**config.mk**
```make
export PLATFORM = ihp-sg13g2
export DESIGN_NAME = hazard_controller_flat
export DESIGN_NICKNAME = d
export VERILOG_FILES = /design/src/rtl/hazard_controller_pkg.sv /design/src/rtl/hazard_controller_if.sv /design/src/rtl/hazard_controller_mem_wait_fsm.sv /design/src/rtl/hazard_controller.sv /design/src/flat_wrapper.sv
export SDC_FILE = /design/constraint.sdc
export NUM_CORES = 1
export LEC_CHECK = 0
export BUFFER_PORTS_ARGS = -buffer_cell sg13g2_buf_2
export CORE_MARGIN = 35
export CORE_UTILIZATION = 35
export CTS_CLUSTER_SIZE = 6
export DETAILED_ROUTE_END_ITERATION = 12
export GPL_TIMING_DRIVEN = 0
export PLACE_DENSITY = 0.67
export RECOVER_POWER = 50
export REMOVE_ABC_BUFFERS = 1
export SLEW_MARGIN = 20
export SYNTH_ARGS = -nofsm -noshare
export SYNTH_HDL_FRONTEND = slang
export SYNTH_SLANG_ARGS = --single-unit
```
**constraint.sdc**
```tcl
create_clock -name clk -period 2.36 [get_ports clk]
set_input_delay 0.472 -clock clk [delete_from_list [all_inputs] [get_ports clk]]
set_output_delay 0.472 -clock clk [all_outputs]
set_load 0.02 [all_outputs]
```
**src/rtl/hazard_controller_pkg.sv**
```systemverilog
// Shared definitions for the core pipeline control blocks.
// Holds the memory-wait FSM state type, the R0 constant, the default
// data-memory wait length, the NOP control encoding loaded into ID/EXE on a
// bubble, and the register-match helper used by the hazard comparators.
package core_ctrl_pkg;

    typedef enum logic [1:0] {
        IDLE,
        BUSY,
        DONE
    } mem_state_t;

    localparam logic [4:0]  R0               = 5'd0;
    localparam int unsigned DEFAULT_MEM_WAIT = 6;
    localparam int unsigned WAIT_W           = 4;

    // ID/EXE control bundle; a bubble loads NOP_CTRL (every enable low).
    typedef struct packed {
        logic wb_en;
        logic mem_r_en;
        logic mem_w_en;
        logic br_en;
    } idex_ctrl_t;

    localparam idex_ctrl_t NOP_CTRL = '0;

    // A producer matches a consumer only when it writes back a nonzero register.
    function automatic logic reg_match(
        input logic [4:0] src,
        input logic [4:0] dst,
        input logic       wb_en
    );
        return wb_en && (src == dst) && (dst != R0);
    endfunction

endpackage

```
**src/rtl/hazard_controller_if.sv**
```systemverilog
// Pipeline <-> hazard controller bundle.
// master: pipeline side (drives register numbers, enables, requests;
//         receives freeze/bubble/flush controls and counters).
// slave : hazard_controller side.
interface hazard_controller_if #(
    parameter int unsigned CNT_W = 16
);
    logic             fwd_en;
    logic [4:0]       id_src1;
    logic [4:0]       id_src2;
    logic             id_src2_used;
    logic             id_br_taken;
    logic [4:0]       exe_dest;
    logic             exe_wb_en;
    logic             exe_mem_r_en;
    logic [4:0]       mem_dest;
    logic             mem_wb_en;
    logic             mem_req;

    logic             pc_freeze;
    logic             ifid_freeze;
    logic             idex_bubble;
    logic             ifid_flush;
    logic             pipe_freeze;
    logic [CNT_W-1:0] stall_cnt;
    logic [CNT_W-1:0] freeze_cnt;
    logic [CNT_W-1:0] flush_cnt;

    modport master (
        output fwd_en, id_src1, id_src2, id_src2_used, id_br_taken,
               exe_dest, exe_wb_en, exe_mem_r_en, mem_dest, mem_wb_en, mem_req,
        input  pc_freeze, ifid_freeze, idex_bubble, ifid_flush, pipe_freeze,
               stall_cnt, freeze_cnt, flush_cnt
    );

    modport slave (
        input  fwd_en, id_src1, id_src2, id_src2_used, id_br_taken,
               exe_dest, exe_wb_en, exe_mem_r_en, mem_dest, mem_wb_en, mem_req,
        output pc_freeze, ifid_freeze, idex_bubble, ifid_flush, pipe_freeze,
               stall_cnt, freeze_cnt, flush_cnt
    );
endinterface

```
**src/rtl/hazard_controller_mem_wait_fsm.sv**
```systemverilog
// Multi-cycle data-memory wait FSM.
// Ports: clk, rst (async, active high), mem_req (MEM-stage memory access),
//        mem_busy (pipeline must freeze this cycle).
// mem_busy is high for exactly MEM_WAIT cycles per access: the IDLE cycle in
// which the request appears plus MEM_WAIT-1 BUSY cycles. DONE is one free
// cycle in which the still-present request of the retiring access is ignored.
module mem_wait_fsm
    import core_ctrl_pkg::*;
#(
    parameter int unsigned MEM_WAIT = DEFAULT_MEM_WAIT
) (
    input  logic clk,
    input  logic rst,
    input  logic mem_req,
    output logic mem_busy
);
    localparam logic [WAIT_W-1:0] WAIT_LOAD = WAIT_W'(MEM_WAIT - 2);

    mem_state_t        state, state_nxt;
    logic [WAIT_W-1:0] cnt, cnt_nxt;

    always_ff @(posedge clk or posedge rst) begin
        if (rst) begin
            state <= IDLE;
            cnt   <= '0;
        end else begin
            state <= state_nxt;
            cnt   <= cnt_nxt;
        end
    end

    always_comb begin
        state_nxt = state;
        cnt_nxt   = cnt;
        case (state)
            IDLE: begin
                if (mem_req) begin
                    state_nxt = BUSY;
                    cnt_nxt   = WAIT_LOAD;
                end
            end
            BUSY: begin
                if (cnt == '0) state_nxt = DONE;
                else           cnt_nxt   = cnt - 1'b1;
            end
            DONE:    state_nxt = IDLE;
            default: state_nxt = IDLE;
        endcase
    end

    // Gated by rst so the freeze drops immediately on an asynchronous reset.
    assign mem_busy = !rst && (((state == IDLE) && mem_req) || (state == BUSY));

endmodule

```
**src/rtl/hazard_controller.sv**
```systemverilog
// Pipeline hazard controller for the 5-stage core.
// Ports: clk, rst (async, active high), bus (hazard_controller_if.slave):
//   inputs  fwd_en, id_src1/2, id_src2_used, id_br_taken, exe_dest/wb_en/
//           mem_r_en, mem_dest/wb_en, mem_req
//   outputs pc_freeze, ifid_freeze, idex_bubble, ifid_flush, pipe_freeze and
//           saturating stall/freeze/flush counters.
// Priority: memory freeze > RAW stall > branch flush.
module hazard_controller
    import core_ctrl_pkg::*;
#(
    parameter int unsigned MEM_WAIT = DEFAULT_MEM_WAIT,
    parameter int unsigned CNT_W    = 16
) (
    input logic                clk,
    input logic                rst,
    hazard_controller_if.slave bus
);
    localparam logic [CNT_W-1:0] CNT_ONE = CNT_W'(1);

    logic mem_busy;
    logic src1_exe, src2_exe, src1_mem, src2_mem;
    logic raw;
    logic [CNT_W-1:0] stall_q, freeze_q, flush_q;

    mem_wait_fsm #(
        .MEM_WAIT (MEM_WAIT)
    ) u_mem_wait_fsm (
        .clk      (clk),
        .rst      (rst),
        .mem_req  (bus.mem_req),
        .mem_busy (mem_busy)
    );

    assign src1_exe = reg_match(bus.id_src1, bus.exe_dest, bus.exe_wb_en);
    assign src2_exe = bus.id_src2_used && reg_match(bus.id_src2, bus.exe_dest, bus.exe_wb_en);
    assign src1_mem = reg_match(bus.id_src1, bus.mem_dest, bus.mem_wb_en);
    assign src2_mem = bus.id_src2_used && reg_match(bus.id_src2, bus.mem_dest, bus.mem_wb_en);

    // With forwarding only a load in EXE cannot be bypassed in time.
    always_comb begin
        raw = 1'b0;
        if (!rst) begin
            if (bus.fwd_en) raw = bus.exe_mem_r_en && (src1_exe || src2_exe);
            else            raw = src1_exe || src2_exe || src1_mem || src2_mem;
        end
    end

    assign bus.pipe_freeze = mem_busy;
    assign bus.pc_freeze   = mem_busy || raw;
    assign bus.ifid_freeze = mem_busy || raw;
    assign bus.idex_bubble = raw && !mem_busy;
    assign bus.ifid_flush  = !rst && bus.id_br_taken && !mem_busy && !raw;

    always_ff @(posedge clk or posedge rst) begin
        if (rst) begin
            stall_q  <= '0;
            freeze_q <= '0;
            flush_q  <= '0;
        end else begin
            if (bus.idex_bubble && (stall_q != '1))  stall_q  <= stall_q + CNT_ONE;
            if (bus.pipe_freeze && (freeze_q != '1)) freeze_q <= freeze_q + CNT_ONE;
            if (bus.ifid_flush && (flush_q != '1))   flush_q  <= flush_q + CNT_ONE;
        end
    end

    assign bus.stall_cnt  = stall_q;
    assign bus.freeze_cnt = freeze_q;
    assign bus.flush_cnt  = flush_q;

endmodule

```
**src/flat_wrapper.sv**
```systemverilog
// flat-port wrapper written by rule: the top's interface ports become plain ports
module hazard_controller_flat import core_ctrl_pkg::*;
#(
    parameter int unsigned MEM_WAIT = DEFAULT_MEM_WAIT,
    parameter int unsigned CNT_W    = 16
)
  (clk, rst, bus_fwd_en, bus_id_src1, bus_id_src2, bus_id_src2_used, bus_id_br_taken, bus_exe_dest, bus_exe_wb_en, bus_exe_mem_r_en, bus_mem_dest, bus_mem_wb_en, bus_mem_req, bus_pc_freeze, bus_ifid_freeze, bus_idex_bubble, bus_ifid_flush, bus_pipe_freeze, bus_stall_cnt, bus_freeze_cnt, bus_flush_cnt);
  hazard_controller_if #(.CNT_W(CNT_W)) bus_i ();
  input logic clk;
  input logic rst;
  input wire logic [$bits(bus_i.fwd_en)-1:0] bus_fwd_en;
  input wire logic [$bits(bus_i.id_src1)-1:0] bus_id_src1;
  input wire logic [$bits(bus_i.id_src2)-1:0] bus_id_src2;
  input wire logic [$bits(bus_i.id_src2_used)-1:0] bus_id_src2_used;
  input wire logic [$bits(bus_i.id_br_taken)-1:0] bus_id_br_taken;
  input wire logic [$bits(bus_i.exe_dest)-1:0] bus_exe_dest;
  input wire logic [$bits(bus_i.exe_wb_en)-1:0] bus_exe_wb_en;
  input wire logic [$bits(bus_i.exe_mem_r_en)-1:0] bus_exe_mem_r_en;
  input wire logic [$bits(bus_i.mem_dest)-1:0] bus_mem_dest;
  input wire logic [$bits(bus_i.mem_wb_en)-1:0] bus_mem_wb_en;
  input wire logic [$bits(bus_i.mem_req)-1:0] bus_mem_req;
  output wire logic [$bits(bus_i.pc_freeze)-1:0] bus_pc_freeze;
  output wire logic [$bits(bus_i.ifid_freeze)-1:0] bus_ifid_freeze;
  output wire logic [$bits(bus_i.idex_bubble)-1:0] bus_idex_bubble;
  output wire logic [$bits(bus_i.ifid_flush)-1:0] bus_ifid_flush;
  output wire logic [$bits(bus_i.pipe_freeze)-1:0] bus_pipe_freeze;
  output wire logic [$bits(bus_i.stall_cnt)-1:0] bus_stall_cnt;
  output wire logic [$bits(bus_i.freeze_cnt)-1:0] bus_freeze_cnt;
  output wire logic [$bits(bus_i.flush_cnt)-1:0] bus_flush_cnt;
  assign bus_i.fwd_en = bus_fwd_en;
  assign bus_i.id_src1 = bus_id_src1;
  assign bus_i.id_src2 = bus_id_src2;
  assign bus_i.id_src2_used = bus_id_src2_used;
  assign bus_i.id_br_taken = bus_id_br_taken;
  assign bus_i.exe_dest = bus_exe_dest;
  assign bus_i.exe_wb_en = bus_exe_wb_en;
  assign bus_i.exe_mem_r_en = bus_exe_mem_r_en;
  assign bus_i.mem_dest = bus_mem_dest;
  assign bus_i.mem_wb_en = bus_mem_wb_en;
  assign bus_i.mem_req = bus_mem_req;
  assign bus_pc_freeze = bus_i.pc_freeze;
  assign bus_ifid_freeze = bus_i.ifid_freeze;
  assign bus_idex_bubble = bus_i.idex_bubble;
  assign bus_ifid_flush = bus_i.ifid_flush;
  assign bus_pipe_freeze = bus_i.pipe_freeze;
  assign bus_stall_cnt = bus_i.stall_cnt;
  assign bus_freeze_cnt = bus_i.freeze_cnt;
  assign bus_flush_cnt = bus_i.flush_cnt;
  hazard_controller #(.MEM_WAIT(MEM_WAIT), .CNT_W(CNT_W)) u_core (.clk(clk), .rst(rst), .bus(bus_i));
endmodule
```
==> impl_metrics.env, run 1 <==
export IMPL_run_status="complete, no violations"
export IMPL_io_pins=82
export IMPL_finish_utilization=0.420
export IMPL_grt_pass1_wl_mm=17.0
export IMPL_drv_fanout=0
export IMPL_grt_pass1_vias=2408
export IMPL_powerDensity_mw_per_mm2=386
export IMPL_critPathRequiredTime_ns=1.89
export IMPL_synth_most_common_cell="dfrbpq_1"
export IMPL_start_kind="input port"
export IMPL_finalSetupViolCount=0
export IMPL_postSynthCellCount=286
export IMPL_portBuffers=81
export IMPL_reg2reg_setup_slack_ns=0.58
export IMPL_synth_seq_cells=54
export IMPL_vias_per_cell=5.82
export IMPL_maxSlewHeadroom=0.880
export IMPL_power_mw=2.30
export IMPL_gp_congestion=0.494
export IMPL_min_path_type="flip-flop to flip-flop"
export IMPL_dr_wl_metal4_um=46
export IMPL_crit_path_end_kind="output pin"
export IMPL_fillers=883
export IMPL_cp_slowest_cell="a221oi_1"
export IMPL_report_final_hold_viol_count=0
export IMPL_cts_buffers=9
export IMPL_clock_skew_ns=0.00514
export IMPL_antenna_found_initial=0
export IMPL_drv_slew=0
export IMPL_syn_to_final_growth_pct=16.2
export IMPL_pre_cts_ws_ns=0.153
export IMPL_clockRootBuffer="buf_4"
export IMPL_dpl_hpwl_mm=9.58
export IMPL_drive_gt1_frac=0.144
export IMPL_yosysTopAreaCellShare=0.516
export IMPL_wl_metal3_mm=4.88
export IMPL_finalWorstSetupSlack_ns=0.196
export IMPL_synth_flop_cell="dfrbpq_1"
export IMPL_cpMostUsedCell="buf_2"
export IMPL_cts_buffer_depth=2
export IMPL_path_cells="buf_2 -> xor2_1 -> nor4_1 -> nand3_1 -> a221oi_1 -> or2_1 -> buf_1 -> and2_1 -> buf_2"
export IMPL_antenna_cells=0
export IMPL_crit_type="input port to output pin"
export IMPL_peakVddDrop_mv=4.24
export IMPL_die_x_um=191
export IMPL_synthTopCellsByArea="dfrbpq_1 52%, xnor2_1 9.3%, xor2_1 7.9%"
export IMPL_yosys_area_top_type="dfrbpq_1"
export IMPL_rsz0062_at_grt="no"
export IMPL_vias=2260
export IMPL_synthTopCellsByCount="54 x dfrbpq_1, 33 x xnor2_1, 28 x xor2_1"
export IMPL_top_layer="Metal4"
export IMPL_tns_ns=0
export IMPL_grtUsageTotal=0.0420
export IMPL_min_from="u_core.bus.flush_cnt[3]$_DFFE_PP0P_"
export IMPL_grt_ovfl_total=0
export IMPL_taps=0
export IMPL_fin_nets=417
export IMPL_cp_arrival_ns=1.69
export IMPL_fin_cells=388
export IMPL_rows=31
export IMPL_placed_cell_area_mm2=0.00588
export IMPL_r2r_end="u_core.bus.flush_cnt[12]$_DFFE_PP0P_"
export IMPL_cts_htree_levels=3
export IMPL_syn_avg_cell_area_um2=17.9
export IMPL_cts_sinks=54
export IMPL_r2r_start="u_core.u_mem_wait_fsm.state[0]$_DFFE_PP0P_"
export IMPL_drtIter0Drc=137
export IMPL_clkSlewWorstSetupHoldPaths_ns=0.05
export IMPL_routed_wl_mm=11.4
export IMPL_fin_crit_sh=0.917
export IMPL_die_height_um=191
export IMPL_fin_area_mm2=0.00596
export IMPL_syn_area_mm2=0.00513
export IMPL_die_area_mm2=0.0365
export IMPL_hold_path_end="u_core.bus.flush_cnt[3]$_DFFE_PP0P_"
export IMPL_place_inst=376
export IMPL_cts_tree="built"
export IMPL_post_drt_wl_per_cell_um=29.4
export IMPL_yosysUniqueCellTypes=28
export IMPL_power_leakage_nw=535
export IMPL_drt_pass1_iterations=4
export IMPL_core_area_mm2=0.0142
export IMPL_route_detailed_drc=0
export IMPL_hold_ws_ns=0.289
export IMPL_cap_violations=0
export IMPL_reg2reg_depth=8
export IMPL_grt_max_degree=9
export IMPL_period_minus_slack_ns=2.16
export IMPL_seq_area_frac_synth=0.516
export IMPL_detail_route_antenna_nets=0
export IMPL_clock_fmax_mhz=462
export IMPL_clk_latency_ns=0.23
export IMPL_slowest_delay_ns=0.25
export IMPL_tightest_slew_ns=0.300
export IMPL_cp_startpoint="bus_id_src2[3]"
export IMPL_wl_metal2_mm=6.50
export IMPL_yosys_warnings=1
export IMPL_holdPathStages=1
export IMPL_crit_fanout=6
export IMPL_cts_resized=0
export IMPL_start_util=0.362
## final cells by class
type,instances,area (µm²),area share
Inverter,16,87.1,0.0146
Clock buffer,9,131,0.0219
Timing Repair Buffer,98,789,0.133
Multi-Input combinational cell,209,2290,0.385
Sequential cell,54,2650,0.444
Clock inverter,2,10.9,0.00183
## logic make-up (layout without fill, tap and decap cells)
family	Yosys count	after routing	share of synthesized area
xor gates and xnor gates	61	61	0.173
DFF	54	54	0.516
and+or+nand+nor	128	128	0.232
muxes	2	2	0.00708
buffers and inverters	23	125	0.0368
AOI/OAI and AO/OA	18	18	0.0357
## repair_timing
action,CTS,global route
endpoints found under the hold margin,0,0
hold buffers,0,0
setup buffers,0,1
endpoints found under the setup margin,0,2
## routing by layer
| metal | vias up | global-route usage |
|---|---|---|
| Metal2 | 1027 | 0.104 |
| Metal3 | 13 | 0.0671 |
| Metal4 | 0 | 0 |
| Metal1 | 1220 | - |
| Metal5 | - | 0 |
## cell usage in the layout, fill, tap and decap left out, types with 5 or more instances in the layout
master / n
dfrbpq_1: 54
nor3_1: 12
inv_1: 18
a21oi_1: 5
buf_1: 55
nand2_1: 23
xor2_1: 28
o21ai_1: 8
xnor2_1: 33
and2_1: 10
buf_4: 9
buf_2: 43
nor2_1: 17
nand4_1: 16
and3_1: 5
nor4_1: 7
nand3_1: 23
## worst max path at each step
stage / end / slack, ns / cells past startpoint
finish: bus_idex_bubble / 0.20 / 9
global route: bus_idex_bubble / 0.03 / 9
CTS: bus_idex_bubble / 0.15 / 9
detailed placement: bus_idex_bubble / 0.15 / 9
global placement: u_core.bus.freeze_cnt[4]$_DFFE_PP0P_ / -0.83 / 7
floorplan: u_core.bus.freeze_cnt[4]$_DFFE_PP0P_ / -0.02 / 6
## worst max-delay path, delay by kind of cell
kind	cells	cell delay, ns
and+or+nand+nor	4	0.54
AOI/OAI and AO/OA	1	0.25
buffers and inverters	3	0.32
xor gates and xnor gates	1	0.11
## report_power, final
group | switching, mW | total [mW] | internal, mW
clock | 0.192 | 0.336 | 0.143
sequential | 0.0912 | 1.52 | 1.43
combinational | 0.276 | 0.448 | 0.173
total | 0.559 | 2.30 | 1.74
## registers in the layout (all words and copies together), names as in the netlist
signal	count
u_core.u_mem_wait_fsm.cnt	4
u_core.bus.stall_cnt	16
u_core.u_mem_wait_fsm.state	2
u_core.bus.freeze_cnt	16
u_core.bus.flush_cnt	16
(Power assumes the default switching activity.)
==> inputs of run 2 (changes only) <==
PLACE_DENSITY = 0.65   (was 0.67)
clock period = 2.3 ns   (was 2.36 ns; I/O delays follow)
==> run 2 against run 1 <==
  * Global-route usage hardly changed
  * First-iteration DRC count down 13%
  * Cell count rose by 0.26%
  * Largest power group unchanged
==> impl_metrics.env, run 2 (synthesis gave the netlist of run 1 again) <==
export IMPL_clkSlewWorstSetupHoldPaths_ns=0.05
export IMPL_start_util=0.362
export IMPL_die_area_mm2=0.0365
export IMPL_clk_latency_ns=0.23
export IMPL_maxSlewHeadroom=0.890
export IMPL_power_mw=2.35
export IMPL_cts_buffer_depth=2
export IMPL_cts_tree="built"
export IMPL_min_from="u_core.u_mem_wait_fsm.cnt[3]$_DFFE_PP0P_"
export IMPL_drt_pass1_iterations=4
export IMPL_route_detailed_drc=0
export IMPL_hold_ws_ns=0.281
export IMPL_slowest_delay_ns=0.22
export IMPL_grt_ovfl_total=0
export IMPL_placed_cell_area_mm2=0.00588
export IMPL_rows=31
export IMPL_powerDensity_mw_per_mm2=394
export IMPL_vias_per_cell=5.79
export IMPL_r2r_end="u_core.bus.flush_cnt[12]$_DFFE_PP0P_"
export IMPL_rsz0062_at_grt="no"
export IMPL_portBuffers=81
export IMPL_netSwitchingPower_mw=0.561
export IMPL_finalSetupViolCount=0
export IMPL_reg2reg_setup_slack_ns=0.45
export IMPL_cts_hold_buf=0
export IMPL_core_area_mm2=0.0142
export IMPL_clock_skew_ns=0.00798
export IMPL_seqPwrFrac=0.661
export IMPL_start_kind="input port"
export IMPL_grt_pass1_wl_mm=16.9
export IMPL_grtUsageTotal=0.0417
export IMPL_grt_max_degree=9
export IMPL_post_drt_wl_per_cell_um=29.0
export IMPL_cp_arrival_ns=1.68
export IMPL_crit_path_end_kind="output pin"
export IMPL_tightest_slew_ns=0.275
export IMPL_drv_slew=0
export IMPL_report_final_hold_viol_count=0
export IMPL_clkPwrFrac=0.145
export IMPL_final_cell_mix="54 x buf_1, 54 x dfrbpq_1, 45 x buf_2"
export IMPL_cp_slowest_cell="or2_1"
export IMPL_cts_buffers=9
export IMPL_gp_congestion=0.517
export IMPL_drv_fanout=0
export IMPL_reg2reg_depth=9
export IMPL_internal_power_mw=1.79
export IMPL_cts_sinks=54
export IMPL_fin_nets=418
export IMPL_clockRootBuffer="buf_4"
export IMPL_die_x_um=191
export IMPL_fin_area_mm2=0.00597
export IMPL_holdPathStages=2
export IMPL_cap_violations=0
export IMPL_grt_pass1_vias=2370
export IMPL_clock_fmax_mhz=466
export IMPL_min_path_type="flip-flop to flip-flop"
export IMPL_combPwrFrac=0.194
export IMPL_detail_route_antenna_nets=0
export IMPL_cts_htree_levels=3
export IMPL_r2r_start="u_core.u_mem_wait_fsm.state[0]$_DFFE_PP0P_"
export IMPL_dpl_hpwl_mm=9.46
export IMPL_crit_type="input port to output pin"
export IMPL_taps=0
export IMPL_switching_share=0.238
export IMPL_die_height_um=191
export IMPL_fin_crit_sh=0.933
export IMPL_syn_to_final_growth_pct=16.4
export IMPL_crit_fanout=8
export IMPL_path_cells="buf_2 -> xor2_1 -> nor4_1 -> nand3_1 -> a221oi_1 -> or2_1 -> buf_2 -> nor2_1 -> buf_2"
export IMPL_io_pins=82
export IMPL_hold_path_end="u_core.u_mem_wait_fsm.cnt[3]$_DFFE_PP0P_"
export IMPL_drive_gt1_frac=0.149
export IMPL_peakVddDrop_mv=3.64
export IMPL_routed_wl_mm=11.3
export IMPL_critPathRequiredTime_ns=1.84
export IMPL_period_minus_slack_ns=2.14
export IMPL_run_status="complete, no violations"
export IMPL_antenna_cells=0
export IMPL_cpMostUsedCell="buf_2"
export IMPL_antenna_found_initial=0
export IMPL_power_leakage_nw=534
export IMPL_drtIter0Drc=119
export IMPL_vias=2254
-- run 2: changes by cell type in the layout (fill, tap and decap cells not counted) --
cell / before / now
buf_1: 55 / 54
buf_2: 43 / 45
-- run 2: power by group through the flow --
stage	registers [mW]	clock network [mW]	logic, mW
floorplan	1.62	0	0.235
global placement	1.57	0	0.464
detailed placement	1.58	0	0.482
CTS	1.56	0.357	0.485
global route	1.57	0.387	0.513
finish	1.56	0.341	0.455
-- run 2: critical path, delay by kind of cell --
kind                      cells  cell delay (ns)
AOI/OAI and AO/OA             1             0.20
and+or+nand+nor               4             0.56
xor gates and xnor gates      1             0.11
buffers and inverters         3             0.36
-- run 2: repair_timing --
| action | in CTS | in global routing |
|---|---|---|
| pin swaps | 2 | 0 |
| endpoints found under the setup margin | 1 | 1 |
| setup buffers | 2 | 0 |
| resized for setup | 0 | 1 |
-- run 2: cell type report --
cell class              instances  area (µm²)
flip-flops and latches         54        2650
fillers                       899        8210
clock inverters                 2        10.9
repair buffers                 99         800
multi-input cells             209        2290
inverters                      16        87.1
clock buffers                   9         131
-- run 2: worst max path at each step --
stage,slack [ns],startpoint,to
2_1_floorplan,-0.07,rst,u_core.bus.freeze_cnt[4]$_DFFE_PP0P_
6_report,0.16,bus_exe_dest[1],bus_ifid_flush
3_5_place_dp,-0.09,bus_exe_dest[1],bus_ifid_flush
4_1_cts,0.04,bus_exe_dest[1],bus_ifid_flush
3_3_place_gp,-0.76,rst,u_core.bus.freeze_cnt[4]$_DFFE_PP0P_
5_1_grt,0.05,bus_exe_dest[1],bus_ifid_flush
-- run 2: metrics by stage --
step	util	worst slack [ns]	cells	TNS [ns]
3_3_place_gp	0.406	-0.764	360	-9.49
3_5_place_dp	0.415	-0.0850	377	-0.0850
4_1_cts	0.426	0.0409	390	0
5_1_grt	0.421	0.0491	389	0
6_report	0.421	0.155	389	0
2_1_floorplan	-	-0.0712	279	-0.141
-- run 2: layer usage --
metal / global-route usage / up-vias / routed length [µm] / share of wire
Metal1: - / 1225 / - / -
Metal2: 0.111 / 1009 / 6770 / 0.60
Metal5: 0 / - / 0 / 0
Metal4: 0 / 0 / 67 / 0.0059
Metal3: 0.0610 / 20 / 4460 / 0.39
==> inputs of run 3 (changes only) <==
clock period = 2.1 ns   (was 2.3 ns; I/O delays follow)
==> run 3 against run 2 <==
  * Core utilization grew 0.064 points
  * Non-clock buffer count is the same
  * Routed wire length about the same
  * Clock power is 9.7% higher
  * Clock skew hardly changed
  * Clock-buffer cell count unchanged
  * Sequential share of layout area down 0.067 points
  * Largest power group unchanged
  * Largest cell class unchanged
  * Combinational power up 9.9%
  * Register-to-register slack got worse by 0.21 ns
  * Global-route usage about the same
  * Sequential cell count stayed put
  * Total power rose by 9.6%
==> impl_metrics.env, run 3 (synthesis gave the netlist of run 1 again) <==
export IMPL_run_status="complete, no violations"
export IMPL_final_common_cell="dfrbpq_1"
export IMPL_post_drt_wl_per_cell_um=29.0
export IMPL_final_cell_mix="54 x dfrbpq_1, 53 x buf_1, 46 x buf_2"
export IMPL_peakVddDrop_mv=4.06
export IMPL_grt_pass1_wl_mm=16.8
export IMPL_cp_arrival_ns=1.62
export IMPL_crit_fanout=8
export IMPL_rows=31
export IMPL_die_area_mm2=0.0365
export IMPL_hold_ws_ns=0.283
export IMPL_fin_nets=418
export IMPL_power_leakage_nw=535
export IMPL_grt_pass1_vias=2369
export IMPL_start_kind="input port"
export IMPL_grt_max_degree=9
export IMPL_cts_buffers=9
export IMPL_cts_htree_levels=3
export IMPL_gp_congestion=0.517
export IMPL_die_x_um=191
export IMPL_io_pins=82
export IMPL_drt_pass1_iterations=4
export IMPL_crit_type="input port to output pin"
export IMPL_pre_cts_ws_ns=-0.205
export IMPL_place_inst=377
export IMPL_tightest_slew_ns=0.276
export IMPL_vias_per_cell=5.78
export IMPL_grt_ovfl_total=0
export IMPL_core_area_mm2=0.0142
export IMPL_finish_utilization=0.422
export IMPL_cts_sinks=54
export IMPL_drtIter0Drc=119
export IMPL_cts_hold_buf=0
export IMPL_period_minus_slack_ns=2.04
export IMPL_min_path_type="flip-flop to flip-flop"
export IMPL_vias=2250
export IMPL_cpMostUsedCell="buf_2"
export IMPL_die_height_um=191
export IMPL_taps=0
export IMPL_cp_slowest_cell="a221oi_1"
export IMPL_drive_gt1_frac=0.157
export IMPL_portBuffers=81
export IMPL_report_final_hold_viol_count=0
export IMPL_clk_latency_ns=0.23
export IMPL_crit_path_end_kind="output pin"
export IMPL_critPathRequiredTime_ns=1.68
export IMPL_slowest_delay_ns=0.22
export IMPL_detail_route_antenna_nets=0
export IMPL_syn_to_final_growth_pct=16.6
export IMPL_cts_tree="built"
export IMPL_powerDensity_mw_per_mm2=431
export IMPL_clockRootBuffer="buf_4"
export IMPL_clock_fmax_mhz=490
export IMPL_path_cells="buf_2 -> xor2_1 -> nor4_1 -> nand3_1 -> a221oi_1 -> or2_2 -> buf_2 -> nor2_1 -> buf_2"
export IMPL_drv_slew=0
export IMPL_grtUsageTotal=0.0417
export IMPL_finalWorstSetupSlack_ns=0.0592
export IMPL_finalSetupViolCount=0
export IMPL_start_util=0.362
export IMPL_clock_skew_ns=0.00809
export IMPL_drv_fanout=0
export IMPL_routed_wl_mm=11.3
export IMPL_dpl_hpwl_mm=9.46
export IMPL_antenna_cells=0
export IMPL_fin_cells=389
export IMPL_fin_crit_sh=0.972
export IMPL_cap_violations=0
export IMPL_clkSlewWorstSetupHoldPaths_ns=0.05
export IMPL_cts_buffer_depth=2
export IMPL_antenna_found_initial=0
export IMPL_route_detailed_drc=0
export IMPL_maxSlewHeadroom=0.890
## run 3: cell types whose count changed in the layout (fill, tap and decap cells not counted)
cell / previous run / this run
a21oi_1: 5 / 4
a21oi_2: 1 / 2
buf_1: 54 / 53
buf_2: 45 / 46
or2_1: 4 / 3
or2_2: 0 / 1
## run 3: cell type report
class	instances	area, µm²
fill	893	8200
multi-input combinational	209	2300
clock inverter	2	10.9
timing repair buffer	99	802
sequential	54	2650
clock buffer	9	131
inverter	16	87.1
## run 3: power by group
part | total, mW | internal, mW | switching, mW
logic | 0.500 | 0.197 | 0.303
registers | 1.70 | 1.60 | 0.100
clock network | 0.374 | 0.161 | 0.212
## run 3: final timing paths
check	startpoint	endpoint	slack, ns	cells past startpoint
worst max-delay path	bus_exe_dest[1]	bus_ifid_flush	0.06	9
worst min-delay path	u_core.u_mem_wait_fsm.cnt[3]$_DFFE_PP0P_	u_core.u_mem_wait_fsm.cnt[3]$_DFFE_PP0P_	0.28	2
worst max register to register	u_core.u_mem_wait_fsm.state[0]$_DFFE_PP0P_	u_core.bus.flush_cnt[12]$_DFFE_PP0P_	0.24	9
worst min register to register	u_core.u_mem_wait_fsm.cnt[3]$_DFFE_PP0P_	u_core.u_mem_wait_fsm.cnt[3]$_DFFE_PP0P_	0.28	2
max in group asynchronous	rst	u_core.u_mem_wait_fsm.state[0]$_DFFE_PP0P_	0.84	6
min in group asynchronous	rst	u_core.u_mem_wait_fsm.cnt[0]$_DFFE_PP0P_	0.69	4
## run 3: metal layers
metal / track usage / wire length (µm)
Metal2: 0.111 / 6770
Metal3: 0.0610 / 4440
Metal4: 0 / 70
Metal5: 0 / 0
## run 3: critical path, delay by kind of cell
kind | cells | cell delay, ns
AND/OR/NAND/NOR | 4 | 0.54
buffers and inverters | 3 | 0.33
AO/OA/AOI/OAI | 1 | 0.22
XOR/XNOR | 1 | 0.11
## run 3: what timing repair did
item,in CTS,in global routing
setup endpoints to repair,2,2
pin swaps,2,0
gates resized for setup,1,2
setup buffers,2,0
## run 3: per-stage QoR
stage	instance area (µm²)	total power [mW]	setup TNS, ns
2_1_floorplan	5030	2.03	-1.34
3_3_place_gp	5760	2.23	-12.66
3_5_place_dp	5880	2.25	-0.521
4_1_cts	6030	2.63	0
5_1_grt	5980	2.71	-0.0813
6_report	5980	2.58	0
